<file path="config.mk">
export PLATFORM = ihp-sg13g2
export DESIGN_NAME = step_ctrl
export DESIGN_NICKNAME = d
export VERILOG_FILES = /design/src/rtl/step_ctrl_pkg.sv /design/src/rtl/step_ctrl_debounce.sv /design/src/rtl/step_ctrl.sv
export SDC_FILE = /design/constraint.sdc
export NUM_CORES = 1
export LEC_CHECK = 0
export BUFFER_PORTS_ARGS = -buffer_cell sg13g2_buf_2
export CAP_MARGIN = 20
export CORE_MARGIN = 22
export CORE_UTILIZATION = 65
export DETAILED_ROUTE_END_ITERATION = 10
export GPL_ROUTABILITY_DRIVEN = 1
export GPL_TIMING_DRIVEN = 1
export PLACE_DENSITY = 0.89
export SETUP_SLACK_MARGIN = 0.05
export SYNTH_ARGS = -nofsm -noshare
export SYNTH_HDL_FRONTEND = slang
export SYNTH_SLANG_ARGS = --single-unit
</file>
<file path="constraint.sdc">
create_clock -name clk -period 3.7 [get_ports clk]
set_input_delay 0.74 -clock clk [delete_from_list [all_inputs] [get_ports clk]]
set_output_delay 0.74 -clock clk [all_outputs]
set_load 0.005 [all_outputs]
</file>
<file path="src/rtl/step_ctrl_pkg.sv">
// step_ctrl_pkg: shared step-controller state encodings and default timing constants.
package step_ctrl_pkg;
   typedef enum logic [1:0] {
      IDLE     = 2'd0,
      WAIT_REL = 2'd1,
      RUN      = 2'd2
   } state_t;
   localparam int DEBOUNCE_N_DEF = 200000;
   localparam int RUN_DIV_DEF    = 50000000;
endpackage

</file>
<file path="src/rtl/step_ctrl_debounce.sv">
// btn_debounce: 2-flop synchronizer plus stable-count debouncer with a registered rising-edge strobe.
module btn_debounce
   import step_ctrl_pkg::*;
#(
   parameter int DEBOUNCE_N = DEBOUNCE_N_DEF
) (
   input  logic clk,
   input  logic reset,
   input  logic raw,
   output logic level,
   output logic rise
);
   localparam int CW = $clog2(DEBOUNCE_N + 1);
   localparam logic [CW-1:0] CNT_LAST = CW'(DEBOUNCE_N - 1);
   logic [1:0] sync;
   logic [CW-1:0] cnt;
   logic flip;
   // flip once the synchronized input has disagreed for DEBOUNCE_N consecutive cycles
   assign flip = (sync[1] != level) && (cnt == CNT_LAST);
   always_ff @(posedge clk or posedge reset)
      if (reset) begin
         sync  <= '0;
         cnt   <= '0;
         level <= 1'b0;
         rise  <= 1'b0;
      end else begin
         sync  <= {sync[0], raw};
         cnt   <= (sync[1] == level || flip) ? '0 : cnt + CW'(1);
         level <= flip ? sync[1] : level;
         rise  <= flip && sync[1];
      end
endmodule

</file>
<file path="src/rtl/step_ctrl.sv">
// step_ctrl: single-step / free-run processor enable generator with debounced controls and a step counter.
module step_ctrl
   import step_ctrl_pkg::*;
#(
   parameter int DEBOUNCE_N = DEBOUNCE_N_DEF,
   parameter int RUN_DIV    = RUN_DIV_DEF
) (
   input  logic        clk,
   input  logic        reset,
   input  logic        btn_step,
   input  logic        sw_run,
   output logic        cpu_en,
   output logic [15:0] step_cnt,
   output logic        mode_run
);
   localparam int DW = $clog2(RUN_DIV + 1);
   localparam logic [DW-1:0] DIV_LAST = DW'(RUN_DIV - 1);
   state_t state, state_d;
   logic [DW-1:0] div, div_d;
   logic btn_level, btn_rise, run_rise, pulse;

   btn_debounce #(.DEBOUNCE_N(DEBOUNCE_N)) u_btn (
      .clk(clk), .reset(reset), .raw(btn_step), .level(btn_level), .rise(btn_rise)
   );
   btn_debounce #(.DEBOUNCE_N(DEBOUNCE_N)) u_run (
      .clk(clk), .reset(reset), .raw(sw_run), .level(mode_run), .rise(run_rise)
   );

   // run mode has priority; leaving RUN never pulses, so a terminal count there is dropped
   always_comb begin
      state_d = state;
      div_d   = '0;
      pulse   = 1'b0;
      if (mode_run) begin
         state_d = RUN;
         if (state == RUN && !run_rise) begin
            div_d = (div == DIV_LAST) ? '0 : div + DW'(1);
            pulse = (div == DIV_LAST);
         end
      end else if (state == RUN)
         state_d = btn_level ? WAIT_REL : IDLE;
      else if (state == IDLE && btn_rise) begin
         state_d = WAIT_REL;
         pulse   = 1'b1;
      end else if (state == WAIT_REL && !btn_level)
         state_d = IDLE;
   end

   always_ff @(posedge clk or posedge reset)
      if (reset) begin
         state    <= IDLE;
         div      <= '0;
         cpu_en   <= 1'b0;
         step_cnt <= '0;
      end else begin
         state  <= state_d;
         div    <= div_d;
         cpu_en <= pulse;
         if (pulse)
            step_cnt <= step_cnt + 16'd1;
      end
endmodule

</file>
After elaboration in Yosys (flattened, before gate mapping)
Index checks and enable logic that the tools add are counted.
{"block": "totals", "regBits": 89, "input_bits": 4, "output_inout_bits": 18, "word_cells": 52}
{"block": "classes", "add_sub_neg": 4, "eq_ne": 9, "muxes": 14, "n_reduce_logical": 13}
{"op": "$mux W26", "n": 3}
{"op": "$add A18 B1 Y18 const B", "n": 2}
{"op": "$eq A18 B18 Y1 const B", "n": 2}
{"op": "$mux W18", "n": 2}
{"op": "$add A26 B1 Y26 const B", "n": 1}
{"op": "$eq A26 B26 Y1 const B", "n": 1}
{"op": "$add A16 B1 Y16 const B", "n": 1}
{"op": "$mux W2", "n": 4}
{"op": "$logic_and A1 B1 Y1", "n": 7}
{"op": "$mux W1", "n": 5}
{"op": "$reduce_bool A4 Y1", "n": 1}
{"op": "$eq A1 B1 Y1", "n": 2}
{"op": "$eq A2 B1 Y1 const B", "n": 1}
{"op": "$eq A2 B2 Y1 const B", "n": 1}
{"op": "$logic_not A1 Y1", "n": 2}
{"op": "$logic_not A2 Y1", "n": 1}
{"op": "$logic_or A1 B1 Y1", "n": 2}
{"op": "$ne A1 B1 Y1", "n": 2}

Logic depth before layout (Yosys ltp)
Gate-level depths: netlist of run 1.
{"block": "depth", "depth_word": 6, "depth_mapped": 9, "ltp_nobuf": 5}

Modules after synthesis
A second synthesis of run 1 with hierarchy kept.
{"block": "hier_totals", "hier_cells": 427, "hier_area_um2": 7840.0}
{"module": "step_ctrl", "n_inst": 1, "cells_per_inst": 223, "area_per_inst_um2": 4022.5, "seq_area_each_um2": 2204.5}
{"module": "btn_debounce", "n_inst": 2, "cells_per_inst": 102, "area_per_inst_um2": 1908.7, "seq_area_each_um2": 1077.8}

Worst setup path after synthesis of run 1
Ideal clock, no wire load.
{"block": "synth_path", "path_kind": "reg-to-reg", "startpoint": "register div[0]", "endpoint": "register step_cnt[1]", "setup_ns": 0.124, "arrival_ns": 1.144, "required_time_ns": 3.576, "path_slack_ns": 2.432, "path_stages_with_launch": 9, "path_buffers": 3, "period_less_slack_ns": 1.268, "cell_sequence": "dfrbpq_1 buf_8 and4_1 buf_8 nand3_1 nor4_2 buf_8 o21ai_1 xnor2_1"}
{"block": "synth_between", "elab_chain_cells": 3}
{"item": "from (decl)", "line_no": "step_ctrl.sv:19", "text": "logic [DW-1:0] div, div_d;"}
{"item": "from (signal assigned)", "line_no": "step_ctrl.sv:57", "text": "div <= div_d;"}
{"item": "$eq A26 B26 Y1", "line_no": "step_ctrl.sv:38", "text": "pulse = (div == DIV_LAST);"}
{"item": "$mux W1", "line_no": "step_ctrl.sv:36", "text": "if (state == RUN && !run_rise) begin"}
{"item": "$mux W1", "line_no": "step_ctrl.sv:34", "text": "if (mode_run) begin"}
{"item": "to (signal assigned)", "line_no": "step_ctrl.sv:60", "text": "step_cnt <= step_cnt + 16'd1;"}
{"item": "to (decl)", "line_no": "step_ctrl.sv:13", "text": "output logic [15:0] step_cnt,"}
No other way between the ends.
A chain may end at the register's enable or synchronous reset.

Worst setup path in the final report of run 1
{"block": "layout_path", "startpoint": "register div[11]", "endpoint": "register step_cnt[3]"}
Same word-level chain as after synthesis.

==> results.json, run 1 <==
{
  "status": "complete, but fails checks",
  "violations": "fanout limit",
  "num_io_pins": 22,
  "period_needed_ns": 1.52,
  "hpwl_um": 7890,
  "arrival_ns": 1.73,
  "cp-start-kind": "flop",
  "gp_congestion": 0.485,
  "p_total_mw": 1.90,
  "fin_skew_ns": 0.00762,
  "rows": 29,
  "path_class": "flop to flop",
  "fin_crit_sh": 0.410,
  "hold_path.class": "flop to flop",
  "synth-seq-cells": 89,
  "grt.overflow.total": 0,
  "cts-resized-gates": 0,
  "fanout_violations": 1,
  "die_w_um": 155,
  "postRouteAntennaNets": 0,
  "grt.total_usage": 0.0663,
  "h-tree-depth": 4,
  "critPathMaxFanout": 8,
  "synth_area_um2": 7960,
  "nWellTaps": 0,
  "power.leakage_nw": 273,
  "yosysTopAreaCellShare": 0.548,
  "nets": 469,
  "final-hold-violation-count": 0,
  "grt_max_degree": 17,
  "tns_ns": 0,
  "maxSlewViolCount": 0,
  "firstDrtPassIters": 4,
  "synth_nets": 427,
  "drt_iter0_drc": 148,
  "drv_cap": 0,
  "hold_buffers": 0,
  "grt_pass1_wl_um": 18200,
  "cts_sinks": 89,
  "synth_cell_types": 29,
  "grt_pass1_vias": 2997,
  "clk_latency_ns": 0.34,
  "ys_seq_area_frac": 0.548,
  "min_path_cells": 0,
  "worstMarginPinSlew_ns": 0.373,
  "routedWlPerCell_um": 23.1,
  "peakVddDrop_mv": 2.44,
  "reg2reg_to": "step_cnt[3]$_DFFE_PP0P_",
  "cts_tree": "built",
  "min_to": "u_btn.sync[1]$_DFF_PP0_",
  "reg2reg_from": "div[11]$_DFF_PP0_",
  "rsz0062_at_grt": "false",
  "maxSlewHeadroom": 0.851,
  "core_area_um2": 12100,
  "die_area_um2": 23900,
  "ys_top_cells_by_area": "dfrbpq_1 (55%), xnor2_1 (8.6%), nor2_1 (6.3%), xor2_1 (5.1%), and4_1 (2.7%)",
  "ys_warn_count": 1,
  "via_count": 2956,
  "timing.fmax_mhz": 659,
  "syn_area_per_cell_um2": 18.8,
  "root_buffer": "buf_4",
  "postCtsSetupRepairBufs": 0,
  "cts_made_buffers": 17,
  "power.density_nw_per_um2": 226,
  "area_growth_pct": 5.95,
  "yosysTopAreaCell": "dfrbpq_1",
  "pre_cts_ws_ns": 1.87,
  "cp.required_ns": 3.92,
  "io_buffers": 21,
  "antenna_found_initial": 0,
  "crit_path_end_kind": "flop",
  "fin_ws_ns": 2.18,
  "clk_pin_slew_ns": 0.04,
  "die_h_um": 155,
  "synth_cells": 423,
  "num_antenna_cells": 0,
  "r2r_slack_ns": 2.18,
  "start_util": 0.658,
  "cts_buffer_depth": 2,
  "drive_gt1_frac": 0.0936,
  "finalSetupViolations": 0,
  "synth_ff_type": "dfrbpq_1",
  "drcViolationCount": 0,
  "drt_wl_total_um": 10900,
  "viasPerCell": 6.29,
  "r2r_cells": 7,
  "min_from": "u_btn.sync[0]$_DFF_PP0_"
}
kinds of logic after synthesis:
group | Yosys count | synth area share
XOR/XNOR | 75 | 0.137
flip-flops | 89 | 0.548
buffers and inverters | 39 | 0.0529
AND/OR/NAND/NOR | 197 | 0.232
AO/OA/AOI/OAI | 20 | 0.0237
multiplexers | 3 | 0.00684
synthesized netlist by cell type (7+ instances only):
library cell,n
nor4_1,9
o21ai_1,17
and2_1,15
nor2_1,69
inv_1,13
dfrbpq_1,89
nand4_1,19
xnor2_1,47
nand2_1,25
xor2_1,28
buf_4,7
nand3_1,17
and4_1,15
nor3_1,7
and3_1,8
buf_2,7
where the power goes:
part | switching, mW | internal [mW]
registers | 0.00483 | 1.31
logic | 0.0181 | 0.00717
clock network | 0.235 | 0.332
total | 0.258 | 1.64
critical path: stages (launching register included):
cell and delay, ns:
dfrbpq_1 0.22, nor4_1 0.18, nand4_1 0.20, nor4_2 0.17, buf_1 0.20, buf_1 0.21
o21ai_1 0.11, xnor2_1 0.11
registers in the layout, indices dropped and copies added, names as in the netlist:
register     flops
u_btn.level      1
div             26
u_run.cnt       18
u_run.rise       1
cpu_en           1
u_run.level      1
u_btn.cnt       18
u_run.sync       2
step_cnt        16
u_btn.rise       1
u_btn.sync       2
state            2
layer usage:
metal	track usage	vias to the layer above	wire, um
Metal5	0	-	0
Metal4	0.00135	0	275
Metal3	0.0960	52	4450
Metal2	0.178	1337	6140
Metal1	-	1567	-
layout by cell type (no fill, tap or decap):
master | netlist | layout
a21o_1 | 2 | 2
a21oi_1 | 1 | 1
and2_1 | 15 | 15
and3_1 | 8 | 8
and4_1 | 15 | 15
and4_2 | 1 | 1
buf_1 | 6 | 28
buf_2 | 7 | 21
buf_4 | 7 | 1
buf_8 | 6 | 16
dfrbpq_1 | 89 | 89
inv_1 | 13 | 20
mux2_1 | 3 | 3
nand2_1 | 25 | 25
nand2b_1 | 2 | 2
nand3_1 | 17 | 17
nand3b_1 | 1 | 1
nand4_1 | 19 | 19
nor2_1 | 69 | 69
nor2b_1 | 1 | 1
nor3_1 | 7 | 7
nor4_1 | 9 | 9
nor4_2 | 4 | 4
o21ai_1 | 17 | 17
or2_1 | 2 | 2
or2_2 | 1 | 1
or3_1 | 1 | 1
xnor2_1 | 47 | 47
xor2_1 | 28 | 28
how the worst max path moves through the flow:
stage                                        from  slack [ns]                 endpoint  cells past startpoint
after floorplan                             reset        1.21         cpu_en$_DFF_PP0_                      1
after global placement                      reset        1.89   u_run.cnt[4]$_DFF_PP0_                      6
after detailed placement                    reset        1.87  u_run.cnt[15]$_DFF_PP0_                      6
after CTS                 u_run.level$_DFFE_PP0P_        2.19                 mode_run                      1
after global routing            div[11]$_DFF_PP0_        2.04  step_cnt[3]$_DFFE_PP0P_                      7
final                           div[11]$_DFF_PP0_        2.18  step_cnt[3]$_DFFE_PP0P_                      7
layout make-up:
class,count,area [um2]
Clock buffer,17,392
Clock inverter,7,38.1
Fill cell,542,3670
Inverter,13,70.8
Multi-Input combinational cell,295,3180
Sequential cell,89,4360
Timing Repair Buffer,49,394
through the flow:
stage	instances	instance area (um2)	hold slack (ns)	util
after floorplan	423	7960	0.184	-
after global placement	446	8000	0.184	0.661
after detailed placement	446	8000	0.184	0.661
after CTS	470	8430	0.191	0.697
after global routing	470	8430	0.194	0.697
final	470	8430	0.192	0.697
(Power assumes the default switching activity.)
==> run 2, diff against run 1 <==
--- a/config.mk
+++ b/config.mk
@@ -8,11 +8,11 @@
 export BUFFER_PORTS_ARGS = -buffer_cell sg13g2_buf_2
 export CAP_MARGIN = 20
 export CORE_MARGIN = 22
-export CORE_UTILIZATION = 65
+export CORE_UTILIZATION = 54
 export DETAILED_ROUTE_END_ITERATION = 10
 export GPL_ROUTABILITY_DRIVEN = 1
 export GPL_TIMING_DRIVEN = 1
-export PLACE_DENSITY = 0.89
+export PLACE_DENSITY = 0.79
 export SETUP_SLACK_MARGIN = 0.05
 export SYNTH_ARGS = -nofsm -noshare
 export SYNTH_HDL_FRONTEND = slang
==> constraint.sdc (replaced) <==
create_clock -name clk -period 1.34 [get_ports clk]
set_input_delay 0.268 -clock clk [delete_from_list [all_inputs] [get_ports clk]]
set_output_delay 0.268 -clock clk [all_outputs]
set_load 0.005 [all_outputs]
==> run 2 against run 1 <==
  * The flow still finishes with violations (fanout limit)
  * Combinational power increased to 3.3 times the previous value
  * Highest routed layer unchanged
  * Worst setup slack worse by 2.1 ns
  * Power grew to 2.8 times the previous value
  * Sequential share of layout area decreased by 2.8 points
  * Wire length grew 4.9%
==> results.json, run 2 (synthesis gave the netlist of run 1 again) <==
{
  "whs_ns": 0.193,
  "drt_wl_total_um": 11400,
  "fin_ws_ns": 0.0796,
  "cp-start-kind": "flop",
  "wl_metal3_um": 4510,
  "via_count": 3155,
  "die_w_um": 165,
  "status": "complete, but fails checks",
  "hold_path.class": "flop to flop",
  "design_area_um2": 8920,
  "fin_util": 0.629,
  "crit_path_end_kind": "flop",
  "final_cells": 519,
  "reg_top3": "div x26, u_btn.cnt x18, u_run.cnt x18",
  "num_io_pins": 22,
  "postRouteAntennaNets": 0,
  "largest_reg_flops": 26,
  "final-hold-violation-count": 0,
  "num_antenna_cells": 0,
  "maxSlewHeadroom": 0.907,
  "fin_skew_ns": 0.00747,
  "firstDrtPassIters": 4,
  "root_buffer": "buf_4",
  "critPathMaxFanout": 8,
  "maxSlewViolCount": 0,
  "drcViolationCount": 0,
  "min_from": "u_btn.sync[0]$_DFF_PP0_",
  "cts_tree": "built",
  "core_area_um2": 14200,
  "cts_buffer_depth": 2,
  "wl_metal4_um": 202,
  "fin_crit_sh": 0.941,
  "drt_iter0_drc": 142,
  "cts_sinks": 89,
  "routedWlPerCell_um": 22.0,
  "cts_made_buffers": 17,
  "rsz0062_at_grt": "true",
  "viasPerCell": 6.08,
  "p_total_mw": 5.27,
  "clk_pin_slew_ns": 0.04,
  "nWellTaps": 0,
  "fanout_violations": 1,
  "worstMarginPinSlew_ns": 0.234,
  "reg2reg_from": "div[9]$_DFF_PP0_",
  "wl_metal2_um": 6690,
  "seq_area_um2": 4360,
  "area_growth_pct": 12.1,
  "drv_cap": 0,
  "violations": "fanout limit",
  "path_class": "flop to flop",
  "multi_input_area_um2": 3220,
  "die_h_um": 165,
  "cp.required_ns": 1.56,
  "io_buffers": 21,
  "period_needed_ns": 1.26,
  "pre_cts_ws_ns": 0.0532,
  "setup.worst_path.start": "div[9]$_DFF_PP0_",
  "placed_cells": 482,
  "final_common_cell": "dfrbpq_1",
  "regMostFlops": "div",
  "rows": 31,
  "arrival_ns": 1.48,
  "die_area_um2": 27400,
  "nets": 518,
  "tns_ns": 0,
  "power.density_nw_per_um2": 591,
  "grt_pass1_wl_um": 18700,
  "peakVddDrop_mv": 6.45,
  "antenna_found_initial": 0,
  "clk_latency_ns": 0.34,
  "power.leakage_nw": 377,
  "finalSetupViolations": 0,
  "grt_max_degree": 17,
  "gp_congestion": 0.465,
  "start_util": 0.561,
  "grt.overflow.total": 0,
  "grt.total_usage": 0.0593,
  "drive_gt1_frac": 0.131,
  "final_cell_mix": "dfrbpq_1 (88), nor2_1 (69), buf_1 (59)",
  "placed_area_um2": 8320,
  "timing.fmax_mhz": 793,
  "grt_pass1_vias": 3207,
  "hpwl_um": 8160,
  "fillers": 690,
  "h-tree-depth": 4
}
run 2: final timing paths:
kind                                           endpoint  cells past startpoint  slack (ns)
worst min-delay path            u_btn.sync[1]$_DFF_PP0_                      0        0.19
min in group asynchronous             div[13]$_DFF_PP0_                      3        0.28
worst min register to register  u_btn.sync[1]$_DFF_PP0_                      0        0.19
worst max-delay path                  div[22]$_DFF_PP0_                      7        0.08
worst max register to register        div[22]$_DFF_PP0_                      7        0.08
max in group asynchronous              div[1]$_DFF_PP0_                      4        0.74
run 2: per-layer routing:
layer   GRT usage  share of wire  vias up
Metal4          0          0.018        0
Metal3     0.0850           0.40       52
Metal5          0              0        -
Metal1          -              -     1673
Metal2      0.161           0.59     1430
run 2: layout make-up:
type                    instances  area share
clock inverters                 7     0.00427
inverters                      13     0.00814
repair buffers                 98      0.0938
flip-flops and latches         89       0.489
clock buffers                  17      0.0439
multi-input cells             295       0.361
run 2: power by group:
| part | switching [mW] | internal (mW) | total (mW) |
|---|---|---|---|
| Sequential | 0.0133 | 3.61 | 3.62 |
| Clock | 0.652 | 0.916 | 1.57 |
| Combinational | 0.0539 | 0.0292 | 0.0831 |
| Total | 0.719 | 4.55 | 5.27 |
run 2: timing repair:
item,CTS,global route
resized for setup,1,8
endpoints found under the hold margin,0,2
setup endpoints to repair,5,42
pin swaps,2,5
setup buffers,1,10
hold buffers,0,2
cloned,0,0
run 2: critical path: stages (launching register included):
cell and delay, ns:
dfrbpq_1 0.19, buf_1 0.11, and4_1 0.17, nand4_1 0.13, buf_2 0.14, nor4_1 0.21, xnor2_1 0.14, nor2_1 0.06
==> run 3, diff against run 2 <==
--- a/config.mk
+++ b/config.mk
@@ -7,8 +7,10 @@
 export LEC_CHECK = 0
 export BUFFER_PORTS_ARGS = -buffer_cell sg13g2_buf_2
 export CAP_MARGIN = 20
+export CELL_PAD_IN_SITES_DETAIL_PLACEMENT = 0
+export CELL_PAD_IN_SITES_GLOBAL_PLACEMENT = 1
 export CORE_MARGIN = 22
-export CORE_UTILIZATION = 54
+export CORE_UTILIZATION = 45
 export DETAILED_ROUTE_END_ITERATION = 10
 export GPL_ROUTABILITY_DRIVEN = 1
 export GPL_TIMING_DRIVEN = 1
==> constraint.sdc (replaced) <==
create_clock -name clk -period 1.34 [get_ports clk]
set_input_delay 0.067 -clock clk [delete_from_list [all_inputs] [get_ports clk]]
set_output_delay 0.067 -clock clk [all_outputs]
set_load 0.005 [all_outputs]
==> run 3 against run 2 <==
  * The flow still finishes with violations (fanout limit)
  * Non-clock buffer count is 7 lower
  * Clock power about the same
  * Highest routed layer unchanged
  * Critical path depth stayed put
  * Flip-flop and latch count is the same
  * Via count down 4.3%
  * Worst hold slack about the same
  * Fmax up 1.4%
  * Worst setup slack improved by 0.018 ns
  * Clock-buffer cell count unchanged
  * Largest power group unchanged
==> results.json, run 3 (synthesis gave the netlist of run 1 again) <==
{
  "placed_area_um2": 8210,
  "p_clk_frac": 0.300,
  "power.leakage_nw": 582,
  "final-hold-violation-count": 0,
  "cp.required_ns": 1.56,
  "swShare": 0.139,
  "final_cells": 512,
  "status": "complete, but fails checks",
  "postRouteAntennaNets": 0,
  "power.density_nw_per_um2": 597,
  "min_from": "u_run.sync[0]$_DFF_PP0_",
  "fin_crit_sh": 0.927,
  "cts_sinks": 89,
  "grt_max_degree": 17,
  "firstDrtPassIters": 4,
  "final_cell_mix": "dfrbpq_1 (82), nor2_1 (68), buf_1 (52)",
  "pwr-share-seq": 0.684,
  "cts_buffer_depth": 2,
  "drcViolationCount": 0,
  "nets": 511,
  "cp-start-kind": "flop",
  "clk_pin_slew_ns": 0.04,
  "nWellTaps": 0,
  "via_count": 3020,
  "die_area_um2": 31300,
  "grt.busiest_layer": "Metal2",
  "cts_made_buffers": 17,
  "fanout_violations": 1,
  "grt_pass1_wl_um": 18000,
  "routedWlPerCell_um": 21.3,
  "gp_congestion": 0.485,
  "p_switching_mw": 0.734,
  "grt.overflow.total": 0,
  "crit_slowest_cell": "and4_1",
  "root_buffer": "buf_4",
  "viasPerCell": 5.90,
  "worstMarginPinSlew_ns": 0.322,
  "peakVddDrop_mv": 4.25,
  "grt_pass1_vias": 3097,
  "hold_path.class": "flop to flop",
  "tns_ns": 0,
  "fin_skew_ns": 0.00725,
  "drv_cap": 0,
  "largest_reg_flops": 26,
  "reg_top3": "div x26, u_btn.cnt x18, u_run.cnt x18",
  "drive_gt1_frac": 0.139,
  "core_area_um2": 17500,
  "reg2reg_from": "div[2]$_DFF_PP0_",
  "antenna_found_initial": 0,
  "use_metal4": 0,
  "clk_latency_ns": 0.34,
  "num_io_pins": 22,
  "grtUsagemetal2": 0.124,
  "hpwl_um": 7720,
  "cts_tree": "built",
  "start_util": 0.454,
  "regMostFlops": "div",
  "maxSlewViolCount": 0,
  "p_total_mw": 5.29,
  "timing.fmax_mhz": 805,
  "arrival_ns": 1.46,
  "die_h_um": 177,
  "critPathMaxFanout": 7,
  "placed_cells": 468,
  "h-tree-depth": 4,
  "die_w_um": 177,
  "internal_power_mw": 4.55,
  "violations": "fanout limit",
  "use_metal3": 0.0786,
  "finalSetupViolations": 0,
  "period_needed_ns": 1.24,
  "critical_path.max_stage_delay_ns": 0.21,
  "maxSlewHeadroom": 0.872,
  "rsz0062_at_grt": "true",
  "final_common_cell": "dfrbpq_1",
  "path_class": "flop to flop",
  "path_cells": "and4_1 > nand3_1 > buf_1 > nor3_1 > or2_1 > buf_8 > nor2_1",
  "rows": 35,
  "p_comb_frac": 0.016,
  "drt_wl_total_um": 10900,
  "fillers": 986,
  "grt.total_usage": 0.0493,
  "num_antenna_cells": 0,
  "area_growth_pct": 11.4,
  "setup.worst_path.start": "div[2]$_DFF_PP0_",
  "drt_iter0_drc": 105,
  "io_buffers": 21,
  "design_area_um2": 8860,
  "crit_path_end_kind": "flop"
}
[run 3: cell count changes in the layout (fill, tap and decap cells not counted), sizes merged]
cell	before	now
buf	113	105
dlygate4sd3	2	3
[run 3: cell type report]
| class | instances | area (um2) | share of cell area |
|---|---|---|---|
| Clock buffer | 17 | 392 | 0.0442 |
| Clock inverter | 7 | 38.1 | 0.00430 |
| Inverter | 13 | 72.6 | 0.00819 |
| Multi-Input combinational cell | 295 | 3210 | 0.362 |
| Sequential cell | 89 | 4370 | 0.493 |
| Timing Repair Buffer | 91 | 782 | 0.0882 |
[run 3: per-stage QoR]
| step | hold WS [ns] | util | setup slack [ns] |
|---|---|---|---|
| finish | 0.194 | 0.506 | 0.0975 |
| global route | 0.163 | 0.506 | 0.0249 |
| CTS | 0.171 | 0.496 | 0.0504 |
| detailed placement | 0.158 | 0.468 | 0.0212 |
| global placement | 0.158 | 0.468 | 0.0683 |
| floorplan | 0.0992 | - | 0.0724 |
[run 3: final timing paths]
path / slack (ns) / cells after the start / to
max: 0.1 / 7 / div[14]$_DFF_PP0_
min: 0.19 / 0 / u_run.sync[1]$_DFF_PP0_
max reg2reg: 0.1 / 7 / div[14]$_DFF_PP0_
min reg2reg: 0.19 / 0 / u_run.sync[1]$_DFF_PP0_
max in group asynchronous: 0.50 / 5 / div[20]$_DFF_PP0_
min in group asynchronous: 0.38 / 3 / u_run.cnt[14]$_DFF_PP0_
[run 3: critical path, delay by kind of cell (launching register included)]
family / cells / cell delay [ns]
and+or+nand+nor: 5 / 0.71
DFF: 1 / 0.20
buffers and inverters: 2 / 0.23
[run 3: metal layers]
metal / routed length, um / share of wire
Metal2: 5980 / 0.55
Metal3: 4720 / 0.43
Metal4: 188 / 0.017
Metal5: 0 / 0
[run 3: power by group through the flow]
stage          Combinational [mW]  Clock [mW]  Sequential [mW]
6_report                   0.0848        1.58             3.62
3_3_place_gp               0.0798           0             3.66
4_1_cts                    0.0869        1.63             3.62
2_1_floorplan              0.0575           0             3.65
5_1_grt                    0.0957        1.72             3.62
3_5_place_dp               0.0815           0             3.66
[run 3: timing repair]
| item | CTS | global route |
|---|---|---|
| setup buffers | 0 | 17 |
| hold endpoints to repair | 3 | 0 |
| hold buffers | 3 | 0 |
| resized for setup | 3 | 13 |
| setup endpoints to repair | 12 | 42 |
| pin swaps | 1 | 11 |
